<file path="config.mk">
export PLATFORM = ihp-sg13g2
export DESIGN_NAME = trng_postproc
export DESIGN_NICKNAME = d
export VERILOG_FILES = /design/src/rtl/trng_pkg.sv /design/src/rtl/trng_sync.sv /design/src/rtl/trng_postproc.sv
export SDC_FILE = /design/constraint.sdc
export NUM_CORES = 1
export LEC_CHECK = 0
export BUFFER_PORTS_ARGS = -buffer_cell sg13g2_buf_4
export CORE_MARGIN = 20
export CORE_UTILIZATION = 58
export CTS_CLUSTER_DIAMETER = 40
export DETAILED_ROUTE_END_ITERATION = 12
export GPL_ROUTABILITY_DRIVEN = 0
export HOLD_SLACK_MARGIN = 0.1
export PLACE_DENSITY = 0.89
export SLEW_MARGIN = 20
export SYNTH_ARGS = -nofsm -noshare
export SYNTH_HDL_FRONTEND = slang
export SYNTH_SLANG_ARGS = --single-unit
</file>
<file path="constraint.sdc">
create_clock -name clk -period 1.1 [get_ports clk]
set_input_delay 0.11 -clock clk [delete_from_list [all_inputs] [get_ports clk]]
set_output_delay 0.11 -clock clk [all_outputs]
set_load 0.03 [all_outputs]
</file>
<file path="src/rtl/trng_pkg.sv">
// Shared types and default constants for the TRNG post-processing block.
package trng_pkg;

  // Width of the assembled output word.
  localparam int unsigned BYTE_W = 8;

  // Default health-test and synchroniser settings.
  localparam int unsigned SYNC_STAGES_DEF = 2;
  localparam int unsigned RCT_CUTOFF_DEF  = 32;
  localparam int unsigned APT_WINDOW_DEF  = 512;
  localparam int unsigned APT_CUTOFF_DEF  = 400;

  // Von Neumann pair state: waiting for the first or the second bit of a pair.
  typedef enum logic {
    EMPTY      = 1'b0,
    HAVE_FIRST = 1'b1
  } pair_state_e;

endpackage

</file>
<file path="src/rtl/trng_sync.sv">
// Single-bit multi-flop synchroniser with asynchronous reset to 0.
module trng_sync #(
  parameter int unsigned STAGES = 2
) (
  input  logic clk,
  input  logic rst_n,
  input  logic d_i,
  output logic q_o
);

  logic [STAGES-1:0] sync_q;

  // Shift the asynchronous input through the flop chain.
  always_ff @(posedge clk or negedge rst_n) begin
    // NOTE: clocked state uses <= so every flop samples its pre-edge value.
    if (!rst_n) sync_q <= '0;
    else        sync_q <= {sync_q[STAGES-2:0], d_i};
  end

  assign q_o = sync_q[STAGES-1];

endmodule

</file>
<file path="src/rtl/trng_postproc.sv">
// TRNG post-processor: input synchronisation, sample strobe, repetition-count
// health test, von Neumann de-biasing, byte packing and a valid/ready output.
// Optional adaptive proportion test enabled by defining TRNG_APT_EN.
module trng_postproc
  import trng_pkg::*;
#(
  parameter int unsigned SYNC_STAGES = SYNC_STAGES_DEF,
  parameter int unsigned RCT_CUTOFF  = RCT_CUTOFF_DEF
`ifdef TRNG_APT_EN
  ,
  parameter int unsigned APT_WINDOW  = APT_WINDOW_DEF,
  parameter int unsigned APT_CUTOFF  = APT_CUTOFF_DEF
`endif
) (
  input  logic              clk,
  input  logic              rst_n,
  input  logic              enable,
  input  logic              raw_bit,
  input  logic              sample_clk,
  input  logic              clear_err,
  output logic [BYTE_W-1:0] data_out,
  output logic              data_valid,
  input  logic              data_ready,
  output logic              health_fail,
  output logic              overrun
);

  localparam int unsigned RCT_W = $clog2(RCT_CUTOFF + 1);
  localparam int unsigned CNT_W = $clog2(BYTE_W);

  logic raw_sync, sclk_sync;

  trng_sync #(.STAGES(SYNC_STAGES)) u_sync_raw (
    .clk(clk), .rst_n(rst_n), .d_i(raw_bit), .q_o(raw_sync)
  );
  trng_sync #(.STAGES(SYNC_STAGES)) u_sync_sclk (
    .clk(clk), .rst_n(rst_n), .d_i(sample_clk), .q_o(sclk_sync)
  );

  logic sclk_prev_q, samp_stb_q, samp_bit_q, stb;
  logic health_fail_q, overrun_q, data_valid_q;
  logic [BYTE_W-1:0] data_out_q;

  // Rising-edge detect on the synced sample clock; capture the raw bit with it.
  always_ff @(posedge clk or negedge rst_n) begin
    if (!rst_n) begin
      sclk_prev_q <= 1'b0;
      samp_stb_q  <= 1'b0;
      samp_bit_q  <= 1'b0;
    end else begin
      sclk_prev_q <= sclk_sync;
      samp_stb_q  <= enable & sclk_sync & ~sclk_prev_q;
      if (sclk_sync && !sclk_prev_q) samp_bit_q <= raw_sync;
    end
  end

  // A strobe already in flight when enable drops is ignored.
  assign stb = samp_stb_q & enable;

  // ---------------- Repetition count test ----------------
  logic [RCT_W-1:0] rct_cnt_q, rct_cnt_d;
  logic             prev_bit_q, rct_trip;

  // Next RCT count; a zero count marks the first sample after reset/enable/clear.
  always_comb begin
    // NOTE: every output of a combinational block gets a default first, so no latch is inferred.
    rct_cnt_d = rct_cnt_q;
    rct_trip  = 1'b0;
    if (stb) begin
      if (rct_cnt_q == '0 || samp_bit_q != prev_bit_q) rct_cnt_d = RCT_W'(1);
      else if (rct_cnt_q != RCT_W'(RCT_CUTOFF))        rct_cnt_d = rct_cnt_q + 1'b1;
      rct_trip = (rct_cnt_d == RCT_W'(RCT_CUTOFF));
    end
    if (!enable || clear_err) rct_cnt_d = '0;
  end

  // RCT counter and previous-sample registers.
  always_ff @(posedge clk or negedge rst_n) begin
    if (!rst_n) begin
      rct_cnt_q  <= '0;
      prev_bit_q <= 1'b0;
    end else begin
      rct_cnt_q <= rct_cnt_d;
      if (stb) prev_bit_q <= samp_bit_q;
    end
  end

  // ---------------- Adaptive proportion test (optional) ----------------
  logic apt_trip;
`ifdef TRNG_APT_EN
  localparam int unsigned APT_W = $clog2(APT_WINDOW + 1);
  logic [APT_W-1:0] apt_n_q, apt_n_d, apt_m_q, apt_m_d;
  logic             apt_ref_q, apt_ref_d;

  // Window bookkeeping: the first sample sets the reference, the rest are matched.
  always_comb begin
    apt_n_d   = apt_n_q;
    apt_m_d   = apt_m_q;
    apt_ref_d = apt_ref_q;
    apt_trip  = 1'b0;
    if (stb) begin
      if (apt_n_q == '0) begin
        apt_ref_d = samp_bit_q;
        apt_n_d   = APT_W'(1);
        apt_m_d   = APT_W'(1);
      end else begin
        apt_n_d = apt_n_q + 1'b1;
        apt_m_d = apt_m_q + APT_W'(samp_bit_q == apt_ref_q);
      end
      apt_trip = (apt_m_d >= APT_W'(APT_CUTOFF));
      if (apt_n_d == APT_W'(APT_WINDOW)) apt_n_d = '0;
    end
    if (!enable || clear_err) begin
      apt_n_d = '0;
      apt_m_d = '0;
    end
  end

  // APT window registers.
  always_ff @(posedge clk or negedge rst_n) begin
    if (!rst_n) begin
      apt_n_q   <= '0;
      apt_m_q   <= '0;
      apt_ref_q <= 1'b0;
    end else begin
      apt_n_q   <= apt_n_d;
      apt_m_q   <= apt_m_d;
      apt_ref_q <= apt_ref_d;
    end
  end
`else
  assign apt_trip = 1'b0;
`endif

  // ---------------- Von Neumann pair FSM ----------------
  pair_state_e state_q, state_d;
  logic        first_q, first_d, emit, emit_bit;

  // Pair next-state: unequal pairs emit their first bit, equal pairs emit nothing.
  always_comb begin
    state_d  = state_q;
    first_d  = first_q;
    emit     = 1'b0;
    emit_bit = first_q;
    case (state_q)
      EMPTY: if (stb) begin
        first_d = samp_bit_q;
        state_d = HAVE_FIRST;
      end
      HAVE_FIRST: if (stb) begin
        emit    = (first_q != samp_bit_q);
        state_d = EMPTY;
      end
    endcase
    if (!enable) state_d = EMPTY;
  end

  // Pair state register.
  always_ff @(posedge clk or negedge rst_n) begin
    if (!rst_n) begin
      state_q <= EMPTY;
      first_q <= 1'b0;
    end else begin
      state_q <= state_d;
      first_q <= first_d;
    end
  end

  // ---------------- Byte assembly ----------------
  logic [CNT_W-1:0]  bit_cnt_q;
  logic [BYTE_W-1:0] shreg_q, byte_full;
  logic              accept, byte_done, load, drop;

  assign accept    = emit & ~health_fail_q;
  assign byte_done = accept & (bit_cnt_q == CNT_W'(BYTE_W - 1));
  assign load      = byte_done & (~data_valid_q | data_ready);
  assign drop      = byte_done & data_valid_q & ~data_ready;

  // Current partial byte with the emitted bit dropped into position bit_cnt.
  always_comb begin
    byte_full            = shreg_q;
    byte_full[bit_cnt_q] = emit_bit;
  end

  // Partial-byte register and bit position; disabling discards the partial byte.
  always_ff @(posedge clk or negedge rst_n) begin
    if (!rst_n) begin
      shreg_q   <= '0;
      bit_cnt_q <= '0;
    end else if (!enable) begin
      shreg_q   <= '0;
      bit_cnt_q <= '0;
    end else if (accept) begin
      shreg_q   <= byte_full;
      bit_cnt_q <= bit_cnt_q + 1'b1;
    end
  end

  // Output holding register with valid/ready handshake.
  always_ff @(posedge clk or negedge rst_n) begin
    if (!rst_n) begin
      data_out_q   <= '0;
      data_valid_q <= 1'b0;
    end else if (load) begin
      data_out_q   <= byte_full;
      data_valid_q <= 1'b1;
    end else if (data_valid_q && data_ready) begin
      data_valid_q <= 1'b0;
    end
  end

  // Sticky flags; clear_err wins over a simultaneous set.
  always_ff @(posedge clk or negedge rst_n) begin
    if (!rst_n) begin
      health_fail_q <= 1'b0;
      overrun_q     <= 1'b0;
    end else if (clear_err) begin
      health_fail_q <= 1'b0;
      overrun_q     <= 1'b0;
    end else begin
      if (rct_trip || apt_trip) health_fail_q <= 1'b1;
      if (drop)                 overrun_q     <= 1'b1;
    end
  end

  assign data_out    = data_out_q;
  assign data_valid  = data_valid_q;
  assign health_fail = health_fail_q;
  assign overrun     = overrun_q;

endmodule
</file>
==> results of run 1 <==
==> flip-flops by register name, summed over array words and instances (netlist names) <==
register and count:
samp_bit_q 1, state_q 1, bit_cnt_q 3, u_sync_raw.sync_q 2, emit_bit 1, health_fail 1, rct_cnt_q 6, shreg_q 7
data_out 8, prev_bit_q 1, sclk_prev_q 1, u_sync_sclk.sync_q 2, overrun 1, samp_stb_q 1, data_valid 1
==> metrics by stage <==
stage	instances	power, mW	utilization, %	setup WS, ps
floorplan	168	2.000	-	97.15
global placement	195	2.061	65.91	121.8
detailed placement	195	2.074	65.91	60.91
CTS	212	2.684	70.19	36.45
global route	214	2.752	70.76	-5.399
finish	214	2.678	70.76	51.30
==> worst max-delay path: cells and delay by family, from the launching register on <==
family	cells	cell delay, ps
DFF	1	210
and+or+nand+nor	3	390
muxes	1	160
buffers and inverters	1	160
==> Yosys cell counts, drive strengths merged <==
cell type  instances
a21o               1
a21oi              8
a22oi              1
and2               5
and4               2
buf                9
dfrbpq            37
inv                9
mux2              23
nand2             21
nand2b             2
nand3              5
nand3b             2
nand4              3
nor2              11
nor2b              3
nor3               6
nor4               3
o21ai              9
or3                1
or4                1
xnor2              5
xor2               1
==> where the power goes <==
group	switching (mW)	internal, mW
clock	0.298	0.307
combinational	0.115	0.0804
sequential	0.0168	1.86
total	0.431	2.25
==> worst min-delay path by stage <==
stage                                     from                   end  slack [ps]  depth (start not counted)
after CTS                               enable            shreg_q[5]         100                          3
after detailed placement  u_sync_raw.sync_q[0]  u_sync_raw.sync_q[1]         190                          0
after floorplan                        raw_bit  u_sync_raw.sync_q[0]         140                          0
after global routing                data_ready               overrun         140                          4
final                               data_ready               overrun         130                          4
after global placement    u_sync_raw.sync_q[0]  u_sync_raw.sync_q[1]         190                          0
==> per-layer routing <==
metal / share of wire (%) / global-route usage, % / vias up / wire length [um]
Metal3: 43 / 8.913 / 40 / 2322
Metal4: 2.7 / 0.07499 / 2 / 145
Metal2: 54 / 16.76 / 627 / 2917
Metal5: 0.20 / 0 / - / 11
Metal1: - / - / 695 / -
==> what timing repair did <==
item | CTS | global route
setup endpoints to repair | 0 | 10
hold buffers | 5 | 1
resized for setup | 0 | 3
setup buffers | 0 | 1
endpoints found under the hold margin | 7 | 1
==> cells by family (layout without fill, tap and decap cells) <==
| family | Yosys count | count (layout) | share of synthesized area [%] |
|---|---|---|---|
| compound gates | 19 | 19 | 5.486 |
| simple gates | 65 | 65 | 18.03 |
| buf+inv | 18 | 64 | 4.983 |
| xor+xnor | 6 | 6 | 2.688 |
| mux | 23 | 23 | 12.88 |
| flops | 37 | 37 | 55.94 |
==> cell type report <==
class | instances | area [um2] | area share [%]
Inverter | 9 | 48.99 | 1.296
Timing Repair Buffer | 43 | 502.6 | 13.29
Clock buffer | 9 | 130.6 | 3.455
Clock inverter | 3 | 16.33 | 0.4319
Sequential cell | 37 | 1813 | 47.94
Multi-Input combinational cell | 113 | 1270 | 33.59
==> impl_metrics.xml, run 1 <==
<?xml version="1.0" encoding="UTF-8"?>
<metrics>
  <group name="grt">
    <metric name="grt_max_degree" unit="">9</metric>
    <metric name="initial_antenna_violation_count" unit="">0</metric>
    <metric name="number_of_global_route_vias_before_repair" unit="">1379</metric>
    <metric name="global_route.overflow_total" unit="">0</metric>
    <metric name="globalRouteTotalUtil" unit="%">6.186</metric>
    <metric name="grt_pass1_wl" unit="um">8704</metric>
  </group>
  <group name="worst_setup_path">
    <metric name="crit_path_max_incr_delay" unit="ps">210</metric>
    <metric name="cp-end-kind" unit="">flop</metric>
    <metric name="path_class" unit="">flop to flop</metric>
    <metric name="crit_path_top_delay_cell" unit="">sg13g2_dfrbpq_1</metric>
    <metric name="cp_max_fo" unit="">8</metric>
    <metric name="critical_path_start_type" unit="">flop</metric>
    <metric name="worst-r2r-setup-slack" unit="ps">50</metric>
    <metric name="critical_path_required" unit="ps">1200</metric>
    <metric name="rr_worst_depth" unit="">5</metric>
    <metric name="worstPathCellList" unit="">nand2b_1 -&gt; nor3_2 -&gt; nand3_1 -&gt; buf_2 -&gt; mux2_1</metric>
    <metric name="r2r_end" unit="">data_out[4]</metric>
    <metric name="reg2reg_from" unit="">state_q</metric>
    <metric name="cp.arrival" unit="ps">1150</metric>
    <metric name="endpoint" unit="">data_out[4]</metric>
    <metric name="timing_startpoint_of_the_critical_path" unit="">state_q</metric>
  </group>
  <group name="cts">
    <metric name="clk_transition_reported_paths" unit="ps">40</metric>
    <metric name="tritoncts.num_buffers" unit="">9</metric>
    <metric name="insertion_delay" unit="ps">220</metric>
    <metric name="tritoncts" unit="">built</metric>
    <metric name="cts.root.buffer_cell" unit="">sg13g2_buf_4</metric>
    <metric name="largest_buffer_count_on_any_clock_path" unit="">2</metric>
    <metric name="clock_tree.htree_level_count" unit="">3</metric>
    <metric name="cts.sinks" unit="">37</metric>
  </group>
  <group name="final_layout">
    <metric name="nNetsFinal" unit="">220</metric>
    <metric name="mostFrequentLayoutCell" unit="">sg13g2_dfrbpq_1</metric>
    <metric name="most-common-layout-cells" unit="">sg13g2_dfrbpq_1, sg13g2_buf_4, sg13g2_mux2_1, sg13g2_nand2_1, sg13g2_buf_1</metric>
    <metric name="area_growth_synth_to_finish" unit="%">16.69</metric>
    <metric name="drive_gt1_share" unit="%">15.89</metric>
    <metric name="finish.instance_area" unit="um2">3781</metric>
    <metric name="fillerInstances" unit="">232</metric>
    <metric name="antenna_cells" unit="">0</metric>
  </group>
  <group name="placed_design">
    <metric name="place.detailed.hpwl" unit="um">3985</metric>
    <metric name="buffer_ports.inserted" unit="">17</metric>
    <metric name="placed_cell_area" unit="um2">3522</metric>
  </group>
  <group name="die">
    <metric name="num_tap_cells" unit="">0</metric>
    <metric name="die_area" unit="um2">13170</metric>
    <metric name="placeableCoreArea" unit="um2">5343</metric>
    <metric name="num_io_pins" unit="">18</metric>
    <metric name="fp.dieW" unit="um">114.7</metric>
    <metric name="initial_core_util" unit="%">60.65</metric>
    <metric name="floorplan.die.height" unit="um">114.7</metric>
    <metric name="rows" unit="">19</metric>
  </group>
  <group name="timing">
    <metric name="holdWs" unit="ps">127.3</metric>
    <metric name="timing.max_slew.rel_slack" unit="%">87.31</metric>
    <metric name="setup_viol_count_final" unit="">0</metric>
    <metric name="timing_worst_slew_pin_value" unit="ps">318.2</metric>
    <metric name="finalWorstPathRequiredPeriod" unit="ps">1049</metric>
    <metric name="aggregate_negative_setup_slack" unit="ps">0</metric>
    <metric name="hold_viol" unit="">0</metric>
    <metric name="period_share" unit="%">95.34</metric>
    <metric name="max_freq" unit="GHz">0.9536</metric>
    <metric name="final_max_slew_viol_count" unit="">0</metric>
    <metric name="timing.clock.skew" unit="ps">7.217</metric>
    <metric name="pins_over_their_fanout_limit" unit="">0</metric>
  </group>
  <group name="min_path">
    <metric name="hp-class" unit="">input pin to flop</metric>
  </group>
  <group name="yosys">
    <metric name="post-synth-top-area-cell" unit="">sg13g2_dfrbpq_1</metric>
    <metric name="ys_ff_latch" unit="">37</metric>
    <metric name="syn-cell-area" unit="um2">3241</metric>
    <metric name="synthCells" unit="">168</metric>
    <metric name="synth_nets" unit="">175</metric>
    <metric name="seq_area_frac_synth" unit="%">55.94</metric>
    <metric name="netlist-cell-type-count" unit="">29</metric>
    <metric name="synth_warnings" unit="">1</metric>
    <metric name="netlist.area_leader.share" unit="%">55.94</metric>
    <metric name="syn-mean-instance-area" unit="um2">19.29</metric>
    <metric name="synthTopCellsByArea" unit="">sg13g2_dfrbpq_1, sg13g2_mux2_1, sg13g2_nand2_1, sg13g2_o21ai_1, sg13g2_a21oi_1</metric>
  </group>
  <group name="detailed_routing">
    <metric name="drt-total-wl" unit="um">5396</metric>
    <metric name="vias" unit="">1364</metric>
    <metric name="drtIter0Drc" unit="">113</metric>
    <metric name="drt_pass1_iterations" unit="">4</metric>
    <metric name="ant_nets" unit="">0</metric>
    <metric name="wl_per_cell" unit="um">25.21</metric>
    <metric name="drt-vias-per-instance" unit="">6.374</metric>
    <metric name="drt_drc_violations_left" unit="">0</metric>
  </group>
  <group name="pwr">
    <metric name="power.density" unit="nW/um2">708.2</metric>
    <metric name="power.ir.vdd_worst" unit="mV">6.440</metric>
    <metric name="p_leak" unit="nW">123.5</metric>
  </group>
  <group name="outcome">
    <metric name="outcome" unit="">finished, final reports clean</metric>
  </group>
  <group name="flow_run">
    <metric name="max_cap_viol_count" unit="">0</metric>
  </group>
</metrics>
Power figures use the tool's default switching activity.
==> run 2: changes to the inputs <==
Settings changed: ABC_AREA set to 1, CORE_UTILIZATION 58 to 57, PLACE_DENSITY 0.89 to 0.88.
==> run 2 against run 1 <==
Against the previous run:
- sequential power about the same
- cell count up 11%
- critical path type unchanged
- largest cell class unchanged
- combinational power down 36%
==> impl_metrics.xml, run 2 <==
<?xml version="1.0" encoding="UTF-8"?>
<metrics>
  <group name="outcome">
    <metric name="outcome" unit="">finished, final reports clean</metric>
  </group>
  <group name="die">
    <metric name="num_tap_cells" unit="">0</metric>
    <metric name="rows" unit="">19</metric>
    <metric name="die_area" unit="um2">13200</metric>
    <metric name="placeableCoreArea" unit="um2">5343</metric>
    <metric name="floorplan.die.height" unit="um">114.9</metric>
    <metric name="num_io_pins" unit="">18</metric>
    <metric name="fp.dieW" unit="um">114.9</metric>
    <metric name="initial_core_util" unit="%">59.83</metric>
  </group>
  <group name="yosys">
    <metric name="ys_ff_latch" unit="">38</metric>
    <metric name="netlist.area_leader.share" unit="%">58.23</metric>
    <metric name="post_synth_mux_area_share" unit="%">3.973</metric>
    <metric name="syn-cell-area" unit="um2">3197</metric>
    <metric name="seq_area_frac_synth" unit="%">58.23</metric>
    <metric name="synth_ff_type" unit="">sg13g2_dfrbpq_1</metric>
    <metric name="post-synth-top-area-cell" unit="">sg13g2_dfrbpq_1</metric>
    <metric name="combinational_family_with_the_most_area_after_synthesis" unit="">simple AND/OR/NAND/NOR gates</metric>
    <metric name="synth_xor_area_share" unit="%">1.816</metric>
    <metric name="synth_nets" unit="">198</metric>
    <metric name="post-synth-top-count-cell" unit="">sg13g2_dfrbpq_1</metric>
    <metric name="synthSimpleGateAreaFrac" unit="%">20.49</metric>
    <metric name="syn-mean-instance-area" unit="um2">16.74</metric>
    <metric name="synth_common_cells" unit="">sg13g2_dfrbpq_1, sg13g2_nand2_1, sg13g2_inv_1, sg13g2_o21ai_1</metric>
    <metric name="synth_compound_area_share" unit="%">9.932</metric>
    <metric name="netlist-cell-type-count" unit="">21</metric>
    <metric name="synthCells" unit="">191</metric>
    <metric name="synth_warnings" unit="">1</metric>
    <metric name="synthTopCellsByArea" unit="">sg13g2_dfrbpq_1, sg13g2_nand2_1, sg13g2_o21ai_1, sg13g2_inv_1, sg13g2_mux2_1</metric>
  </group>
  <group name="cts">
    <metric name="insertion_delay" unit="ps">220</metric>
    <metric name="tritoncts.num_buffers" unit="">9</metric>
    <metric name="clk_transition_reported_paths" unit="ps">40</metric>
    <metric name="cts.root.buffer_cell" unit="">sg13g2_buf_4</metric>
    <metric name="clock_tree.htree_level_count" unit="">3</metric>
    <metric name="cts.sinks" unit="">38</metric>
    <metric name="tritoncts" unit="">built</metric>
    <metric name="largest_buffer_count_on_any_clock_path" unit="">2</metric>
  </group>
  <group name="timing">
    <metric name="hold_viol" unit="">0</metric>
    <metric name="final_max_slew_viol_count" unit="">0</metric>
    <metric name="rsz0062_at_grt" unit="">no</metric>
    <metric name="timing.max_slew.rel_slack" unit="%">89.15</metric>
    <metric name="finalWorstPathRequiredPeriod" unit="ps">1020</metric>
    <metric name="max_freq" unit="GHz">0.9802</metric>
    <metric name="pins_over_their_fanout_limit" unit="">0</metric>
    <metric name="timing_worst_slew_pin_value" unit="ps">272.1</metric>
    <metric name="setup_slack" unit="ps">79.84</metric>
    <metric name="aggregate_negative_setup_slack" unit="ps">0</metric>
    <metric name="setup_viol_count_final" unit="">0</metric>
    <metric name="timing.clock.skew" unit="ps">3.747</metric>
    <metric name="period_share" unit="%">92.74</metric>
  </group>
  <group name="pwr">
    <metric name="fraction_of_power_consumed_by_sequential_logic" unit="%">72.5</metric>
    <metric name="post-layout-total-power" unit="mW">2.638</metric>
    <metric name="internal_cell_power" unit="mW">2.256</metric>
    <metric name="p_leak" unit="nW">122.5</metric>
    <metric name="clockPowerShare" unit="%">22.7</metric>
    <metric name="power.switching" unit="uW">382.1</metric>
    <metric name="power.ir.vdd_worst" unit="mV">8.339</metric>
    <metric name="power_frac_comb" unit="%">4.8</metric>
    <metric name="switching_share" unit="%">14.49</metric>
    <metric name="power.density" unit="nW/um2">698.4</metric>
  </group>
  <group name="placed_design">
    <metric name="dpl_worst_slack" unit="ps">52.15</metric>
    <metric name="place.detailed.hpwl" unit="um">3614</metric>
    <metric name="buffer_ports.inserted" unit="">17</metric>
    <metric name="placed_cell_area" unit="um2">3540</metric>
  </group>
  <group name="flow_run">
    <metric name="max_cap_viol_count" unit="">0</metric>
  </group>
  <group name="final_layout">
    <metric name="area_growth_synth_to_finish" unit="%">18.16</metric>
    <metric name="most-common-layout-cells" unit="">sg13g2_dfrbpq_1, sg13g2_nand2_1, sg13g2_inv_1, sg13g2_o21ai_1, sg13g2_buf_4</metric>
    <metric name="mostFrequentLayoutCell" unit="">sg13g2_dfrbpq_1</metric>
    <metric name="finish.instance_area" unit="um2">3778</metric>
    <metric name="antenna_cells" unit="">0</metric>
    <metric name="nNetsFinal" unit="">244</metric>
    <metric name="drive_gt1_share" unit="%">18.14</metric>
  </group>
  <group name="detailed_routing">
    <metric name="drt-vias-per-instance" unit="">5.865</metric>
    <metric name="drtIter0Drc" unit="">68</metric>
    <metric name="vias" unit="">1390</metric>
    <metric name="drt_pass1_iterations" unit="">4</metric>
    <metric name="drt-total-wl" unit="um">4918</metric>
    <metric name="ant_nets" unit="">0</metric>
    <metric name="wl_per_cell" unit="um">20.75</metric>
    <metric name="drt_drc_violations_left" unit="">0</metric>
  </group>
  <group name="grt">
    <metric name="grt_pass1_wl" unit="um">8323</metric>
    <metric name="globalRouteTotalUtil" unit="%">5.933</metric>
    <metric name="global_route.overflow_total" unit="">0</metric>
    <metric name="initial_antenna_violation_count" unit="">0</metric>
    <metric name="grt_max_degree" unit="">9</metric>
    <metric name="number_of_global_route_vias_before_repair" unit="">1346</metric>
  </group>
  <group name="worst_setup_path">
    <metric name="critical_path_required" unit="ps">1200</metric>
    <metric name="crit_path_top_delay_cell" unit="">sg13g2_dfrbpq_1</metric>
    <metric name="cp_max_fo" unit="">8</metric>
    <metric name="cp-end-kind" unit="">flop</metric>
    <metric name="path_class" unit="">flop to flop</metric>
    <metric name="cp.arrival" unit="ps">1120</metric>
    <metric name="crit_path_max_incr_delay" unit="ps">210</metric>
    <metric name="worstPathCellList" unit="">xnor2_1 -&gt; nand2b_2 -&gt; nor2_2 -&gt; inv_2 -&gt; nor2b_2 -&gt; buf_8 -&gt; mux2_1</metric>
    <metric name="critical_path_start_type" unit="">flop</metric>
  </group>
  <group name="min_path">
    <metric name="hp-class" unit="">input pin to flop</metric>
  </group>
</metrics>
run 2: cell types whose count changed after synthesis, sizes merged, moves of 2 or more:
cell | before | now
buf | 9 | 1
and2 | 5 | 0
nor2 | 11 | 15
nand2 | 21 | 35
o21ai | 9 | 27
inv | 9 | 28
nand2b | 2 | 4
nand3 | 5 | 14
and4 | 2 | 0
nand4 | 3 | 0
nor4 | 3 | 0
mux2 | 23 | 7
run 2: metrics by stage:
stage	util [%]	hold WS (ps)	instances
final	70.70	109.6	237
after CTS	70.12	102.0	236
after floorplan	-	142.2	191
after global placement	66.25	187.6	221
after global routing	70.70	102.7	237
after detailed placement	66.25	186.8	221
run 2: worst paths after layout:
path | endpoint | slack (ps) | start | cells after the start
max | data_out[0] | 80 | emit_bit | 7
min | state_q | 110 | enable | 3
max reg2reg | data_out[0] | 80 | emit_bit | 7
min reg2reg | u_sync_sclk.sync_q[1] | 200 | u_sync_sclk.sync_q[0] | 0
max in group asynchronous | rct_cnt_q[4] | 340 | rst_n | 3
min in group asynchronous | bit_cnt_q[0] | 460 | rst_n | 2
run 2: layout make-up:
type	count	area [um2]
Fill cell	237	1566
Multi-Input combinational cell	124	1172
Sequential cell	38	1869
Clock inverter	2	10.89
Timing Repair Buffer	36	440.9
Inverter	28	154.2
Clock buffer	9	130.6
run 2: worst max-delay path: cells and delay by family (launching register included):
| family | cells | cell delay (ps) |
|---|---|---|
| buffers and inverters | 2 | 150 |
| muxes | 1 | 160 |
| DFF | 1 | 210 |
| and+or+nand+nor | 3 | 290 |
| xor gates and xnor gates | 1 | 100 |
run 2: kinds of logic after synthesis:
| kind of cell | Yosys count |
|---|---|
| XOR/XNOR | 4 |
| multiplexers | 7 |
| AND/OR/NAND/NOR | 78 |
| buffers and inverters | 29 |
| AO/OA/AOI/OAI | 35 |
| flip-flops | 38 |
run 2: power groups by stage:
stage               registers (mW)  logic [mW]  clock network [mW]
floorplan                     1.93      0.0624                   0
global placement              1.93       0.114                   0
detailed placement            1.93       0.115                   0
CTS                           1.91       0.125               0.617
global route                  1.92       0.138               0.667
finish                        1.91       0.126               0.599
run 2: repair_timing:
item | in CTS | in global routing
hold buffers | 4 | 0
endpoints found under the setup margin | 0 | 9
setup buffers | 0 | 1
endpoints found under the hold margin | 8 | 0
resized for setup | 0 | 8
run 2: layer usage:
metal   routed length [um]  GRT usage, %  share of wire, %
Metal4                 200        0.1119               4.1
Metal2                2484         14.96                51
Metal3                2233         9.357                45
Metal5                   0             0                 0
